**src/rtl/zeus_irq_pkg.sv**
```systemverilog
// Shared constants for the Zeus IRQ sequencer: register map, source count, bus FSM states.
// Latency: n/a; backpressure: n/a.
package zeus_irq_pkg;
  localparam int IRQ_COUNT     = 8;
  localparam int VEC_VALID_BIT = 7;

  localparam logic [2:0] ADDR_PEND   = 3'd0;
  localparam logic [2:0] ADDR_ENABLE = 3'd1;
  localparam logic [2:0] ADDR_MODE   = 3'd2;
  localparam logic [2:0] ADDR_VECTOR = 3'd3;
  localparam logic [2:0] ADDR_ISR    = 3'd4;

  typedef enum logic {
    BUS_IDLE  = 1'b0,
    BUS_ARMED = 1'b1
  } bus_state_e;
endpackage

```
**src/rtl/irq_priority_encoder.sv**
```systemverilog
// Fixed-priority encoder: reports whether any bit is set and the lowest set index.
// Latency: combinational; backpressure: none.
module irq_priority_encoder
  import zeus_irq_pkg::*;
(
  input  logic [IRQ_COUNT-1:0] req,
  output logic                 found,
  output logic [2:0]           idx
);
  always_comb begin
    found = 1'b0;
    idx   = 3'd0;
    for (int i = IRQ_COUNT - 1; i >= 0; i--) begin
      if (req[i]) begin
        found = 1'b1;
        idx   = 3'(i);
      end
    end
  end
endmodule

```
**src/rtl/irq_priority_sequencer.sv**
```systemverilog
// Nesting fixed-priority interrupt sequencer: synchronised edge/level sources, VECTOR ack, EOI.
// Latency: level source to irq_out_n = SYNC_STAGES+1 clk; edge one more; no backpressure, one commit per bus cycle.
module irq_priority_sequencer
  import zeus_irq_pkg::*;
#(
  parameter int SYNC_STAGES = 2
) (
  input  logic       clk,
  input  logic       reset_n,
  input  logic       cs_n,
  input  logic       phi2,
  input  logic       write_enable,
  input  logic [2:0] address,
  input  logic [7:0] data_in,
  output logic [7:0] data_out,
  input  logic [7:0] irq_sources_n,
  output logic       irq_out_n
);
  logic [SYNC_STAGES-1:0][IRQ_COUNT-1:0] sync_q, sync_d;
  logic [IRQ_COUNT-1:0] prev_n_q, prev_n_d;
  logic [IRQ_COUNT-1:0] latch_q, latch_d;
  logic [IRQ_COUNT-1:0] enable_q, enable_d;
  logic [IRQ_COUNT-1:0] mode_q, mode_d;
  logic [IRQ_COUNT-1:0] isr_q, isr_d;
  logic                 phi2_q, phi2_d;
  bus_state_e           state_q, state_d;
  logic                 irq_out_n_q, irq_out_n_d;

  logic [IRQ_COUNT-1:0] sync_n, pend_eff, fell, below_isr, qual, latch_clr;
  logic [7:0]           vector_val;
  logic                 isr_found, req_found, commit;
  logic [2:0]           isr_idx, req_idx;

  assign sync_n   = sync_q[SYNC_STAGES-1];
  assign pend_eff = (mode_q & latch_q) | (~mode_q & ~sync_n);
  assign fell     = prev_n_q & ~sync_n;

  irq_priority_encoder u_isr_enc (
    .req   (isr_q),
    .found (isr_found),
    .idx   (isr_idx)
  );

  // Only sources strictly above the most urgent in-service level may interrupt.
  assign below_isr = isr_found ? ((8'd1 << isr_idx) - 8'd1) : 8'hFF;
  assign qual      = enable_q & pend_eff & below_isr;

  irq_priority_encoder u_req_enc (
    .req   (qual),
    .found (req_found),
    .idx   (req_idx)
  );

  always_comb begin
    vector_val = 8'h00;
    if (req_found) begin
      vector_val[VEC_VALID_BIT] = 1'b1;
      vector_val[2:0]           = req_idx;
    end
  end

  always_comb begin
    state_d = state_q;
    commit  = 1'b0;
    case (state_q)
      BUS_IDLE: begin
        if (!cs_n && phi2) state_d = BUS_ARMED;
      end
      BUS_ARMED: begin
        if (cs_n) begin
          state_d = BUS_IDLE;
        end else if (phi2_q && !phi2) begin
          commit  = 1'b1;
          state_d = BUS_IDLE;
        end
      end
      default: state_d = BUS_IDLE;
    endcase
  end

  always_comb begin
    enable_d  = enable_q;
    mode_d    = mode_q;
    isr_d     = isr_q;
    latch_clr = '0;
    if (commit) begin
      case (address)
        ADDR_PEND:   if (write_enable) latch_clr = data_in;
        ADDR_ENABLE: if (write_enable) enable_d = data_in;
        ADDR_MODE:   if (write_enable) mode_d = data_in;
        ADDR_VECTOR: begin
          if (!write_enable && req_found) begin
            isr_d     = isr_q | (8'd1 << req_idx);
            latch_clr = 8'd1 << req_idx;
          end
        end
        ADDR_ISR: begin
          if (write_enable && isr_found) isr_d = isr_q & ~(8'd1 << isr_idx);
        end
        default: ;
      endcase
    end
    // A fresh edge in the same clk as a clear keeps the bit pending.
    latch_d     = (latch_q & ~latch_clr) | (fell & mode_q);
    sync_d      = {sync_q[SYNC_STAGES-2:0], irq_sources_n};
    prev_n_d    = sync_n;
    phi2_d      = phi2;
    irq_out_n_d = ~req_found;
  end

  always_comb begin
    data_out = 8'h00;
    case (address)
      ADDR_PEND:   data_out = pend_eff;
      ADDR_ENABLE: data_out = enable_q;
      ADDR_MODE:   data_out = mode_q;
      ADDR_VECTOR: data_out = vector_val;
      ADDR_ISR:    data_out = isr_q;
      default:     data_out = 8'h00;
    endcase
  end

  assign irq_out_n = irq_out_n_q;

  always_ff @(posedge clk) begin
    if (!reset_n) begin
      sync_q      <= '1;
      prev_n_q    <= '1;
      latch_q     <= '0;
      enable_q    <= '0;
      mode_q      <= '0;
      isr_q       <= '0;
      phi2_q      <= 1'b0;
      state_q     <= BUS_IDLE;
      irq_out_n_q <= 1'b1;
    end else begin
      sync_q      <= sync_d;
      prev_n_q    <= prev_n_d;
      latch_q     <= latch_d;
      enable_q    <= enable_d;
      mode_q      <= mode_d;
      isr_q       <= isr_d;
      phi2_q      <= phi2_d;
      state_q     <= state_d;
      irq_out_n_q <= irq_out_n_d;
    end
  end
endmodule

```
**config.mk**
```make
export PLATFORM = ihp-sg13g2
export DESIGN_NAME = irq_priority_sequencer
export DESIGN_NICKNAME = d
export VERILOG_FILES = /design/src/rtl/zeus_irq_pkg.sv /design/src/rtl/irq_priority_encoder.sv /design/src/rtl/irq_priority_sequencer.sv
export SDC_FILE = /design/constraint.sdc
export NUM_CORES = 1
export LEC_CHECK = 0
export BUFFER_PORTS_ARGS = -buffer_cell sg13g2_buf_2
export CORE_MARGIN = 30
export CORE_UTILIZATION = 45
export DETAILED_ROUTE_END_ITERATION = 8
export GPL_TIMING_DRIVEN = 1
export HOLD_SLACK_MARGIN = 0.12
export PLACE_DENSITY = 0.71
export REMOVE_ABC_BUFFERS = 1
export SYNTH_ARGS = -nofsm -noshare
export SYNTH_HDL_FRONTEND = slang
export SYNTH_SLANG_ARGS = --single-unit
```
**constraint.sdc**
```tcl
create_clock -name clk -period 1.9 [get_ports clk]
set_clock_uncertainty 0.1 [all_clocks]
set_input_delay 0.285 -clock clk [delete_from_list [all_inputs] [get_ports clk]]
set_output_delay 0.285 -clock clk [all_outputs]
set_load 0.005 [all_outputs]
```
==> results of run 1 <==
-- worst max path at each step --
stage                        endpoint  slack [ps]  cells past startpoint
after floorplan           data_out[0]         400                      7
after CTS                 data_out[1]         -20                      7
after global routing      data_out[7]        -280                     10
final                     data_out[2]        -180                     10
after detailed placement  data_out[0]          80                      8
after global placement    data_out[1]         120                      7
-- metrics by stage --
step,worst slack (ps),hold WS [ps],area [sq um],std cells
after floorplan,404,152,6030,407
after global placement,125,154,6480,461
after detailed placement,77.5,158,6480,461
after CTS,-18.8,164,7730,560
after global routing,-283,167,7770,560
final,-183,166,7770,560
-- critical path, cell delays in order, from the launching register on --
cell	delay, ps
sg13g2_dfrbpq_2	190
sg13g2_nand2b_1	90
sg13g2_a221oi_1	210
sg13g2_buf_1	140
sg13g2_buf_1	80
sg13g2_nand4_1	150
sg13g2_nand3_1	110
sg13g2_nand4_1	120
sg13g2_a21oi_1	100
sg13g2_a21o_1	100
sg13g2_buf_2	80
-- cells by family after synthesis --
| logic type | Yosys count | synth area share (%) |
|---|---|---|
| simple gates | 185 | 29.2 |
| compound gates | 79 | 14.0 |
| flops | 59 | 50.7 |
| buf+inv | 29 | 3.21 |
| mux | 9 | 2.86 |
| other cells | 1 | 0.127 |
-- what timing repair did --
action,CTS,global route
hold endpoints to repair,30,0
hold buffers,23,0
pin swaps,17,16
setup buffers,54,14
setup endpoints to repair,4,13
gates resized for setup,13,12
-- sequential cells by signal, indices dropped and copies added, names as in the netlist --
register and cells:
state_q 1, phi2_q 1, mode_q 8, prev_n_d 8
prev_n_q 8, sync_d 8, isr_q 8, enable_q 8
irq_out_n 1, latch_q 8
-- cell type report --
class	count	area [sq um]	area share (%)
Sequential cell	59	2910	37.4
Timing Repair Buffer	131	1250	16.0
Clock inverter	5	27.2	0.350
Clock buffer	17	392	5.04
Tie cell	59	428	5.51
Multi-Input combinational cell	273	2690	34.5
Inverter	16	87.1	1.12
-- layout by cell type, fill, tap and decap left out, types with 2 or more instances in the layout --
| master | count |
|---|---|
| sg13g2_nor2_1 | 24 |
| sg13g2_nand4_1 | 10 |
| sg13g2_buf_4 | 2 |
| sg13g2_nand2b_2 | 2 |
| sg13g2_inv_1 | 21 |
| sg13g2_nand2_2 | 2 |
| sg13g2_nor4_2 | 5 |
| sg13g2_a221oi_1 | 6 |
| sg13g2_or2_1 | 5 |
| sg13g2_and2_1 | 16 |
| sg13g2_mux2_1 | 9 |
| sg13g2_nor2_2 | 2 |
| sg13g2_a22oi_1 | 11 |
| sg13g2_nand3_1 | 14 |
| sg13g2_dfrbpq_2 | 10 |
| sg13g2_dfrbpq_1 | 49 |
| sg13g2_tiehi | 59 |
| sg13g2_nor3_2 | 2 |
| sg13g2_dlygate4sd3_1 | 23 |
| sg13g2_a21o_1 | 8 |
| sg13g2_o21ai_1 | 27 |
| sg13g2_nor3_1 | 9 |
| sg13g2_buf_2 | 35 |
| sg13g2_nand2b_1 | 42 |
| sg13g2_nor2b_1 | 10 |
| sg13g2_buf_1 | 71 |
| sg13g2_a21oi_1 | 26 |
| sg13g2_nand3b_1 | 3 |
| sg13g2_buf_8 | 17 |
| sg13g2_nand2_1 | 34 |
-- power by group --
group	total, W	switching [W]	internal, W
sequential	0.00165	0.00000497	0.00165
combinational	0.000127	0.0000675	0.0000597
clock	0.00101	0.000372	0.000642
total	0.00279	0.000444	0.00235
-- layer usage --
metal	up-vias	global-route usage, %
Metal1	1631	-
Metal2	1378	15.7
Metal3	197	9.23
Metal4	2	1.14
Metal5	-	0
==> parameters.txt, run 1 <==
Parameter                              Value

STA
  Number of hold-slack violations in the final timing report ... 0
  Number of slew-limit violations in the final report ... 0
  Final critical delay including setup and external delays ... approximately 2100 ps
  Accumulated negative setup slack ... -590 ps
  Pins over their fanout limit ... 1
  Tightest slew margin relative to the limit ... ~86%
  Final Worst Setup Slack ... -183 ps
  RSZ-0062 raised after global routing ... yes
  Maximum operating frequency ... around 480 MHz
  Portion of the clock cycle consumed by the worst path in the final layout ... 110%
  Slew at the pin with the worst max-slew slack ... 340 ps
  Final setup violation count ... 6

Worst setup path
  R2r setup slk ... -120 ps
  Worst Path Required ... approximately 1500 ps
  Top fanout value on the critical path ... 3
  Worst R2R Start ... isr_q[6]
  Destination of the worst register-to-register timing path ... isr_q[4]
  Element type at the critical path start ... register
  Worst Reg2Reg Path Length in Cells ... 19
  Launching element of the worst setup path ... isr_q[6]
  Crit path DAT ... between 1500 and 2000 ps
  Type of the worst setup path ... reg2out
  Endpoint kind of the worst setup timing path ... primary output

Die
  Number of tapcells ... 0
  Floorplan row count ... 29
  Initial core utilization ... a little under half
  Boundary Pins ... 33
  Die span in x ... ~170 um
  Overall die height ... between 150 and 200 um
  Placeable core region ... between 10000 and 15000 sq um
  DIE AREA ... 29800 sq um

Synthesis
  Distinct cell type count after synthesis ... 29
  Combined area of all synthesized cells ... between 5000 and 6000 sq um
  Number of instances in the synthesized netlist ... between 300 and 400
  Part of the Yosys area used for sequential elements ... around half
  Top cells by area in the synthesized netlist ... sg13g2_dfrbpq_1, sg13g2_nand2b_1, sg13g2_nand2_1
  Avg Inst Size Synth ... between 15 and 20 sq um
  Number of flip-flops and latches in the synthesized netlist ... 59
  Prevailing post-synth register cell ... sg13g2_dfrbpq_1
  Warnings, synthesis ... 1
  Cell accounting for the most synthesized area ... sg13g2_dfrbpq_1
  Top cell types by occurrence after synthesis ... sg13g2_dfrbpq_1, sg13g2_nand2b_1, sg13g2_nand2_1
  Fraction of post-synthesis cell area in the top cell type by area ... between 50% and 60%
  Most frequent cell after synthesis ... sg13g2_dfrbpq_1

Status
  Status ... finished with violations
  Failing checks ... fanout limit, setup timing

Layout
  Share of post-route cells with drive strength above 1 ... between 10% and 20%
  Share of the core filled with cells ... 63.1%
  Count of filler cells inserted in the layout ... 628
  Layout Nets ... around 580
  Syn-to-layout area delta ... 36.2%
  Number of inserted diodes ... 0

Global route
  Initial antenna violation count ... 0
  Via count of the first global-routing pass ... 3192
  Pin count of the biggest net entering global routing ... 17
  Total Routing Usage GR ... 6.30%
  Global route overflow ... 0
  First-pass GRT wire length ... ~21000 um

Route
  Metal3 WL ... ~5200 um
  Post-DR wirelength/cell ... 24.0 um
  Vias after detailed routing ... between 3k and 4k
  Highest signal layer in the routed design ... Metal5
  Total Metal4 wirelength after detailed routing ... 1470 um
  First-iteration detailed-routing DRC count ... around 280
  DRC Markers ... 0
  Total routed wirelength ... 13500 um
  Number of nets still failing antenna checks after routing ... 0
  First-pass iteration count of the detailed router ... 4
  Avg Vias per Cell ... between 5 and 6
  Metal2 wire length ... ~6800 um

Hold path
  Worst min-delay path class ... reg2reg
  Endpoint of the worst hold-timing path ... prev_n_d[3]
  Hold Path Stages ... 1
  Worst Hold Launch ... sync_d[11]

Placement
  Post-detailed-placement half-perimeter wirelength ... between 8000 and 9000 um
  RePlAce Congestion ... roughly 0.49
  Quantity of I/O buffers inserted on ports ... 32

CTS
  CTS tree ... built
  Clock tree sinks ... 59
  Clk pin slew, worst setup/hold paths ... 30 ps
  Number of clock buffers inserted by TritonCTS ... 17
  Max clock buf depth ... 2
  Cell at the root of the clock tree ... sg13g2_buf_4
  Clock latency of the later-clocked register in the worst-skew pair ... 340 ps
  Deepest level of the CTS H-tree ... 4

Power
  IR drop worst, VDD ... approximately 4.3 mV
  PD cells ... approximately 360 nW/um^2
  Leakage ... ~330 nW
  Power consumption ... 0.00279 W

Run
  Maximum Capacitance Violations ... 0
Power figures use the tool's default switching activity.
==> run 2, diff against run 1 <==
--- a/config.mk
+++ b/config.mk
@@ -5,6 +5,7 @@
 export SDC_FILE = /design/constraint.sdc
 export NUM_CORES = 1
 export LEC_CHECK = 0
+export ABC_AREA = 1
 export BUFFER_PORTS_ARGS = -buffer_cell sg13g2_buf_2
 export CORE_MARGIN = 30
 export CORE_UTILIZATION = 45
==> parameters.txt, run 2 <==
Parameter                              Value

Route
  Total routed wirelength ... ~12000 um
  Number of nets still failing antenna checks after routing ... 0
  DRC Markers ... 0
  Post-DR wirelength/cell ... 21.3 um
  First-iteration detailed-routing DRC count ... roughly 170
  First-pass iteration count of the detailed router ... 4
  Vias after detailed routing ... 3008
  Avg Vias per Cell ... between 5 and 6

Synthesis
  Cell accounting for the most synthesized area ... sg13g2_dfrbpq_1
  Warnings, synthesis ... 1
  Prevailing post-synth register cell ... sg13g2_dfrbpq_1
  Combined area of all synthesized cells ... between 5000 and 6000 sq um
  Number of instances in the synthesized netlist ... around 380
  Number of flip-flops and latches in the synthesized netlist ... 59
  Most frequent cell after synthesis ... sg13g2_nand2_1
  Fraction of post-synthesis cell area in the top cell type by area ... between 50 and 60%
  Avg Inst Size Synth ... 14.6 sq um
  Top cells by area in the synthesized netlist ... sg13g2_dfrbpq_1, sg13g2_nand2_1, sg13g2_nand3_1
  Part of the Yosys area used for sequential elements ... between 50% and 60%
  Distinct cell type count after synthesis ... 24
  Top cell types by occurrence after synthesis ... sg13g2_nand2_1, sg13g2_dfrbpq_1, sg13g2_inv_1

CTS
  CTS tree ... built
  Clock tree sinks ... 59
  Clock latency of the later-clocked register in the worst-skew pair ... about 330 ps
  Deepest level of the CTS H-tree ... 4
  Max clock buf depth ... 2
  Clk pin slew, worst setup/hold paths ... approximately 30 ps
  Cell at the root of the clock tree ... sg13g2_buf_4
  Number of clock buffers inserted by TritonCTS ... 17

Worst setup path
  Top Family by Delay on Critical Path ... simple AND/OR/NAND/NOR gates
  Worst Reg2Reg Path Length in Cells ... 14
  Worst Path Required ... 1510 ps
  Type of the worst setup path ... reg2out
  Crit path top cell by count ... sg13g2_nand2_2
  Endpoint kind of the worst setup timing path ... primary output
  CP max-delay cell ... sg13g2_dfrbpq_2
  Top fanout value on the critical path ... 4
  Largest incremental delay on the critical path ... between 150 and 200 ps
  CP cell instances ... nor2_2 > nand3_1 > buf_4 > nor2_2 > nand3_1 > o21ai_1 > nand2_2 > nand2_2 > nand2_2 > nand2_2 > nand2_2 > o21ai_1 > buf_2
  Stages on worst setup path ... 13
  Crit path DAT ... ~1600 ps
  Element type at the critical path start ... register
  Sum of buffers and inverters on the critical path ... 2

Power
  Leakage ... 334 nW
  PD cells ... between 300 and 400 nW/um^2
  IR drop worst, VDD ... ~3.7 mV
  Power consumption ... 0.00277 W

Layout
  Layout Nets ... a little under 600
  Syn-to-layout area delta ... 34.0%
  Most frequent standard cell in the layout excluding fill and tap cells ... sg13g2_tiehi
  Share of the core filled with cells ... between 60% and 70%
  Leading cell types in the layout, fill and taps excluded ... sg13g2_tiehi, sg13g2_inv_1, sg13g2_buf_1
  Share of post-route cells with drive strength above 1 ... between 10% and 20%
  Number of inserted diodes ... 0
  Count of filler cells inserted in the layout ... approximately 660

Status
  Failing checks ... fanout limit, setup timing
  Status ... finished with violations

STA
  Pins over their fanout limit ... 1
  Number of slew-limit violations in the final report ... 0
  Tightest slew margin relative to the limit ... 89.9%
  Final critical delay including setup and external delays ... around 2000 ps
  Portion of the clock cycle consumed by the worst path in the final layout ... 105%
  Worst Hold Slack ... around 160 ps
  Final setup violation count ... 4
  Maximum operating frequency ... ~500 MHz
  RSZ-0062 raised after global routing ... yes
  Final Worst Setup Slack ... -94.8 ps
  Number of hold-slack violations in the final timing report ... 0
  Slew at the pin with the worst max-slew slack ... between 200 and 300 ps

Global route
  Pin count of the biggest net entering global routing ... 17
  Total Routing Usage GR ... under 10%
  First-pass GRT wire length ... 19200 um
  Via count of the first global-routing pass ... ~3.1k
  Initial antenna violation count ... 0
  Global route overflow ... 0

Die
  Die span in x ... 171 um
  Initial core utilization ... a little under half
  Placeable core region ... 12200 sq um
  Boundary Pins ... 33
  Overall die height ... 171 um
  Number of tapcells ... 0
  DIE AREA ... 29300 sq um
  Floorplan row count ... 29

Hold path
  Worst min-delay path class ... reg2reg
  Hold Path Stages ... 1

Placement
  RePlAce Congestion ... 0.498
  Quantity of I/O buffers inserted on ports ... 32
  Post-detailed-placement half-perimeter wirelength ... 8930 um

Run
  Maximum Capacitance Violations ... 0
[run 2: routing by layer]
metal	GRT usage (%)	vias to the layer above	wire [um]
Metal1	-	1599	-
Metal5	0	-	0
Metal3	9.52	112	5250
Metal2	14.2	1297	5880
Metal4	0.0617	0	768
[run 2: power breakdown]
group	switching (W)	internal, W
clock	0.000360	0.000641
sequential	0.00000393	0.00165
combinational	0.0000615	0.0000541
total	0.000425	0.00234
[run 2: stage by stage]
| stage | std cells | TNS, ps | setup slack, ps | cell area, sq um |
|---|---|---|---|---|
| global placement | 492 | 0 | 92.8 | 6410 |
| finish | 559 | -358 | -94.8 | 7450 |
| floorplan | 428 | 0 | 303 | 5890 |
| CTS | 558 | -126 | -71.0 | 7390 |
| detailed placement | 492 | 0 | 46.3 | 6410 |
| global route | 559 | -1180 | -218 | 7450 |
[run 2: kinds of logic (layout without fill, tap and decap cells)]
| group | after synthesis | count (layout) | share of synthesized area (%) |
|---|---|---|---|
| other | 1 | 59 | 0.130 |
| flip-flops | 59 | 59 | 52.0 |
| buffers and inverters | 64 | 184 | 6.92 |
| AO/OA/AOI/OAI | 76 | 76 | 12.8 |
| AND/OR/NAND/NOR | 181 | 181 | 28.2 |
[run 2: area by class of cell]
cell class / count / area [sq um] / share of cell area [%]
Clock buffer: 17 / 392 / 5.26
Clock inverter: 5 / 27.2 / 0.365
Inverter: 53 / 299 / 4.02
Multi-Input combinational cell: 257 / 2370 / 31.8
Sequential cell: 59 / 2900 / 39.0
Tie cell: 59 / 428 / 5.75
Timing Repair Buffer: 109 / 1030 / 13.9
[run 2: path summary, 6_finish.rpt]
check	startpoint	to	slack, ps
hold reg to reg	sync_d[11]	prev_n_d[3]	160
setup / recovery	isr_q[1]	data_out[0]	-90
setup reg to reg	isr_q[1]	latch_q[0]	60
hold / removal	sync_d[11]	prev_n_d[3]	160
[run 2: timing repair]
item	CTS	global route
setup buffers	26	12
resized for setup	20	13
hold buffers	18	0
endpoints found under the hold margin	26	0
pin swaps	10	12
endpoints found under the setup margin	4	20
==> run 3, diff against run 2 <==
--- a/config.mk
+++ b/config.mk
@@ -6,13 +6,14 @@
 export NUM_CORES = 1
 export LEC_CHECK = 0
 export ABC_AREA = 1
-export BUFFER_PORTS_ARGS = -buffer_cell sg13g2_buf_2
+export CORE_ASPECT_RATIO = 2
 export CORE_MARGIN = 30
 export CORE_UTILIZATION = 45
 export DETAILED_ROUTE_END_ITERATION = 8
+export DONT_BUFFER_PORTS = 1
 export GPL_TIMING_DRIVEN = 1
 export HOLD_SLACK_MARGIN = 0.12
-export PLACE_DENSITY = 0.71
+export PLACE_DENSITY = 0.68
 export REMOVE_ABC_BUFFERS = 1
 export SYNTH_ARGS = -nofsm -noshare
 export SYNTH_HDL_FRONTEND = slang
==> parameters.txt, run 3 (same netlist as run 2, synthesis figures left out) <==
Parameter                              Value

Status
  Status ... finished with violations
  Failing checks ... fanout limit, setup timing

Route
  First-iteration detailed-routing DRC count ... approximately 230
  Number of nets still failing antenna checks after routing ... 0
  Total Metal4 wirelength after detailed routing ... about 1400 um
  Vias after detailed routing ... a little over 3k
  Post-DR wirelength/cell ... 24.4 um
  Highest signal layer in the routed design ... Metal5
  Avg Vias per Cell ... between 5 and 6
  Metal2 wire length ... between 7000 and 8000 um
  Total routed wirelength ... ~13000 um
  Metal3 WL ... 4420 um
  First-pass iteration count of the detailed router ... 4
  DRC Markers ... 0

Global route
  Total Routing Usage GR ... 5.94%
  Global route overflow ... 0
  Initial antenna violation count ... 0
  Pin count of the biggest net entering global routing ... 46
  First-pass GRT wire length ... 19400 um
  Via count of the first global-routing pass ... roughly 2.8k

Power
  Clock share of power ... roughly half
  Internal power of the cells ... 0.00296 W
  PD cells ... 456 nW/um^2
  Leakage ... about 330 nW
  Comb pwr share ... approximately 3.0%
  Flop pwr share ... a little under half
  Power dissipated by switching net loads ... ~0.00053 W
  Switching fraction of total power ... roughly 15%
  IR drop worst, VDD ... 7.65 mV
  Power consumption ... between 0.003 and 0.004 W

STA
  Worst Hold Slack ... around 140 ps
  Pins over their fanout limit ... 1
  Final setup violation count ... 3
  Portion of the clock cycle consumed by the worst path in the final layout ... 102%
  Number of slew-limit violations in the final report ... 0
  Maximum operating frequency ... slightly above 500 MHz
  Number of hold-slack violations in the final timing report ... 0
  Final Worst Setup Slack ... -40.1 ps
  Slew at the pin with the worst max-slew slack ... between 300 and 400 ps
  RSZ-0062 raised after global routing ... yes
  Final critical delay including setup and external delays ... a little under 2000 ps
  Tightest slew margin relative to the limit ... 85.4%
  Accumulated negative setup slack ... -66.8 ps

CTS
  Deepest level of the CTS H-tree ... 4
  CTS tree ... built
  Clock tree sinks ... just under 60
  Max clock buf depth ... 2
  Clk pin slew, worst setup/hold paths ... approximately 30 ps
  Number of clock buffers inserted by TritonCTS ... 17
  Clock latency of the later-clocked register in the worst-skew pair ... ~290 ps
  Cell at the root of the clock tree ... sg13g2_buf_8

Hold path
  Worst min-delay path class ... in2reg

Layout
  Total area of multi-input combinational cells ... roughly 2400 sq um
  Most frequent standard cell in the layout excluding fill and tap cells ... sg13g2_tiehi
  Sequential Area ... just under 3000 sq um
  Count of filler cells inserted in the layout ... around 630
  Layout Nets ... approximately 550
  Leading cell types in the layout, fill and taps excluded ... sg13g2_tiehi, sg13g2_inv_1, sg13g2_dfrbpq_1
  Syn-to-layout area delta ... 37.5%
  Share of post-route cells with drive strength above 1 ... about an eighth

Worst setup path
  Element type at the critical path start ... register
  Type of the worst setup path ... reg2out
  Top fanout value on the critical path ... 3
  CP cell instances ... nor2_2 > nand3_1 > buf_4 > nor4_2 > inv_1 > o21ai_1 > nand2_1 > nand2_2 > nand2_2 > nand2_2 > nand2_2 > o21ai_1
  Largest incremental delay on the critical path ... 200 ps
  Top Family by Delay on Critical Path ... simple AND/OR/NAND/NOR gates
  Sum of buffers and inverters on the critical path ... 2
  Endpoint kind of the worst setup timing path ... primary output
  CP max-delay cell ... sg13g2_nor4_2
  Worst Path Required ... ~1500 ps
  Crit path DAT ... roughly 1600 ps
  Crit path top cell by count ... sg13g2_nand2_2

Die
  Boundary Pins ... 33
  Placeable core region ... roughly 12000 sq um
  Overall die height ... between 200 and 250 um
  Initial core utilization ... between 40% and 50%
  Floorplan row count ... between 40 and 50
  DIE AREA ... 30100 sq um
  Die span in x ... about 140 um
  Number of tapcells ... 0

Placement
  Post-detailed-placement half-perimeter wirelength ... ~9000 um
  Quantity of I/O buffers inserted on ports ... 0
  RePlAce Congestion ... between 0.5 and 0.6
  Setup WS pre-CTS ... -1.88 ps

Run
  Maximum Capacitance Violations ... 0
==> run 3: cell types whose count changed in the layout (fill, tap and decap cells not counted), sizes merged <==
cell / before / now
antennanp: 0 / 8
dlygate4sd3: 18 / 25
buf: 108 / 72
==> run 3: layout make-up <==
type | instances | share of cell area, %
flip-flops and latches | 59 | 38.0
multi-input cells | 257 | 30.9
repair buffers | 80 | 10.8
clock buffers | 17 | 9.80
tie cells | 59 | 5.60
inverters | 53 | 4.03
diodes | 8 | 0.569
clock inverters | 5 | 0.356
==> run 3: final timing paths <==
check                           startpoint           to  slack [ps]  cells past startpoint
worst min register to register  sync_d[15]  prev_n_d[7]         170                      1
worst max register to register    isr_q[6]   latch_q[2]          50                     19
worst min-delay path            data_in[1]   latch_q[1]         140                      4
worst max-delay path              isr_q[0]  data_out[0]         -40                     12
==> run 3: timing repair <==
action                                 4_1_cts  5_1_grt
hold buffers                                25        0
setup endpoints to repair                    6       20
pin swaps                                   10       23
resized for setup                           15       22
endpoints found under the hold margin       53        0
setup buffers                               17       15
==> run 3: power by group through the flow <==
stage	Sequential (W)	Combinational [W]	Clock [W]
floorplan	0.00167	0.0000409	0
global placement	0.00167	0.0000532	0
detailed placement	0.00167	0.0000539	0
CTS	0.00165	0.000101	0.00175
global route	0.00166	0.000118	0.00180
finish	0.00165	0.000105	0.00173
==> run 3: layer usage <==
metal | GRT usage (%) | vias to the layer above
Metal1 | - | 1560
Metal2 | 16.6 | 1292
Metal3 | 7.34 | 167
Metal4 | 1.03 | 4
Metal5 | 0 | -
==> run 3: tightest hold or removal path, stage by stage <==
cell and delay (ps):
sg13g2_nand3_1 60, sg13g2_nand3_1 40, sg13g2_nand2b_1 70, sg13g2_nand2_1 40
==> run 3: through the flow <==
stage / util (%) / area, sq um / cells
after floorplan: - / 5890 / 428
after global placement: 49.7 / 6020 / 446
after detailed placement: 49.7 / 6020 / 446
after CTS: 60.8 / 7370 / 510
after global routing: 62.7 / 7600 / 530
final: 63.1 / 7650 / 538
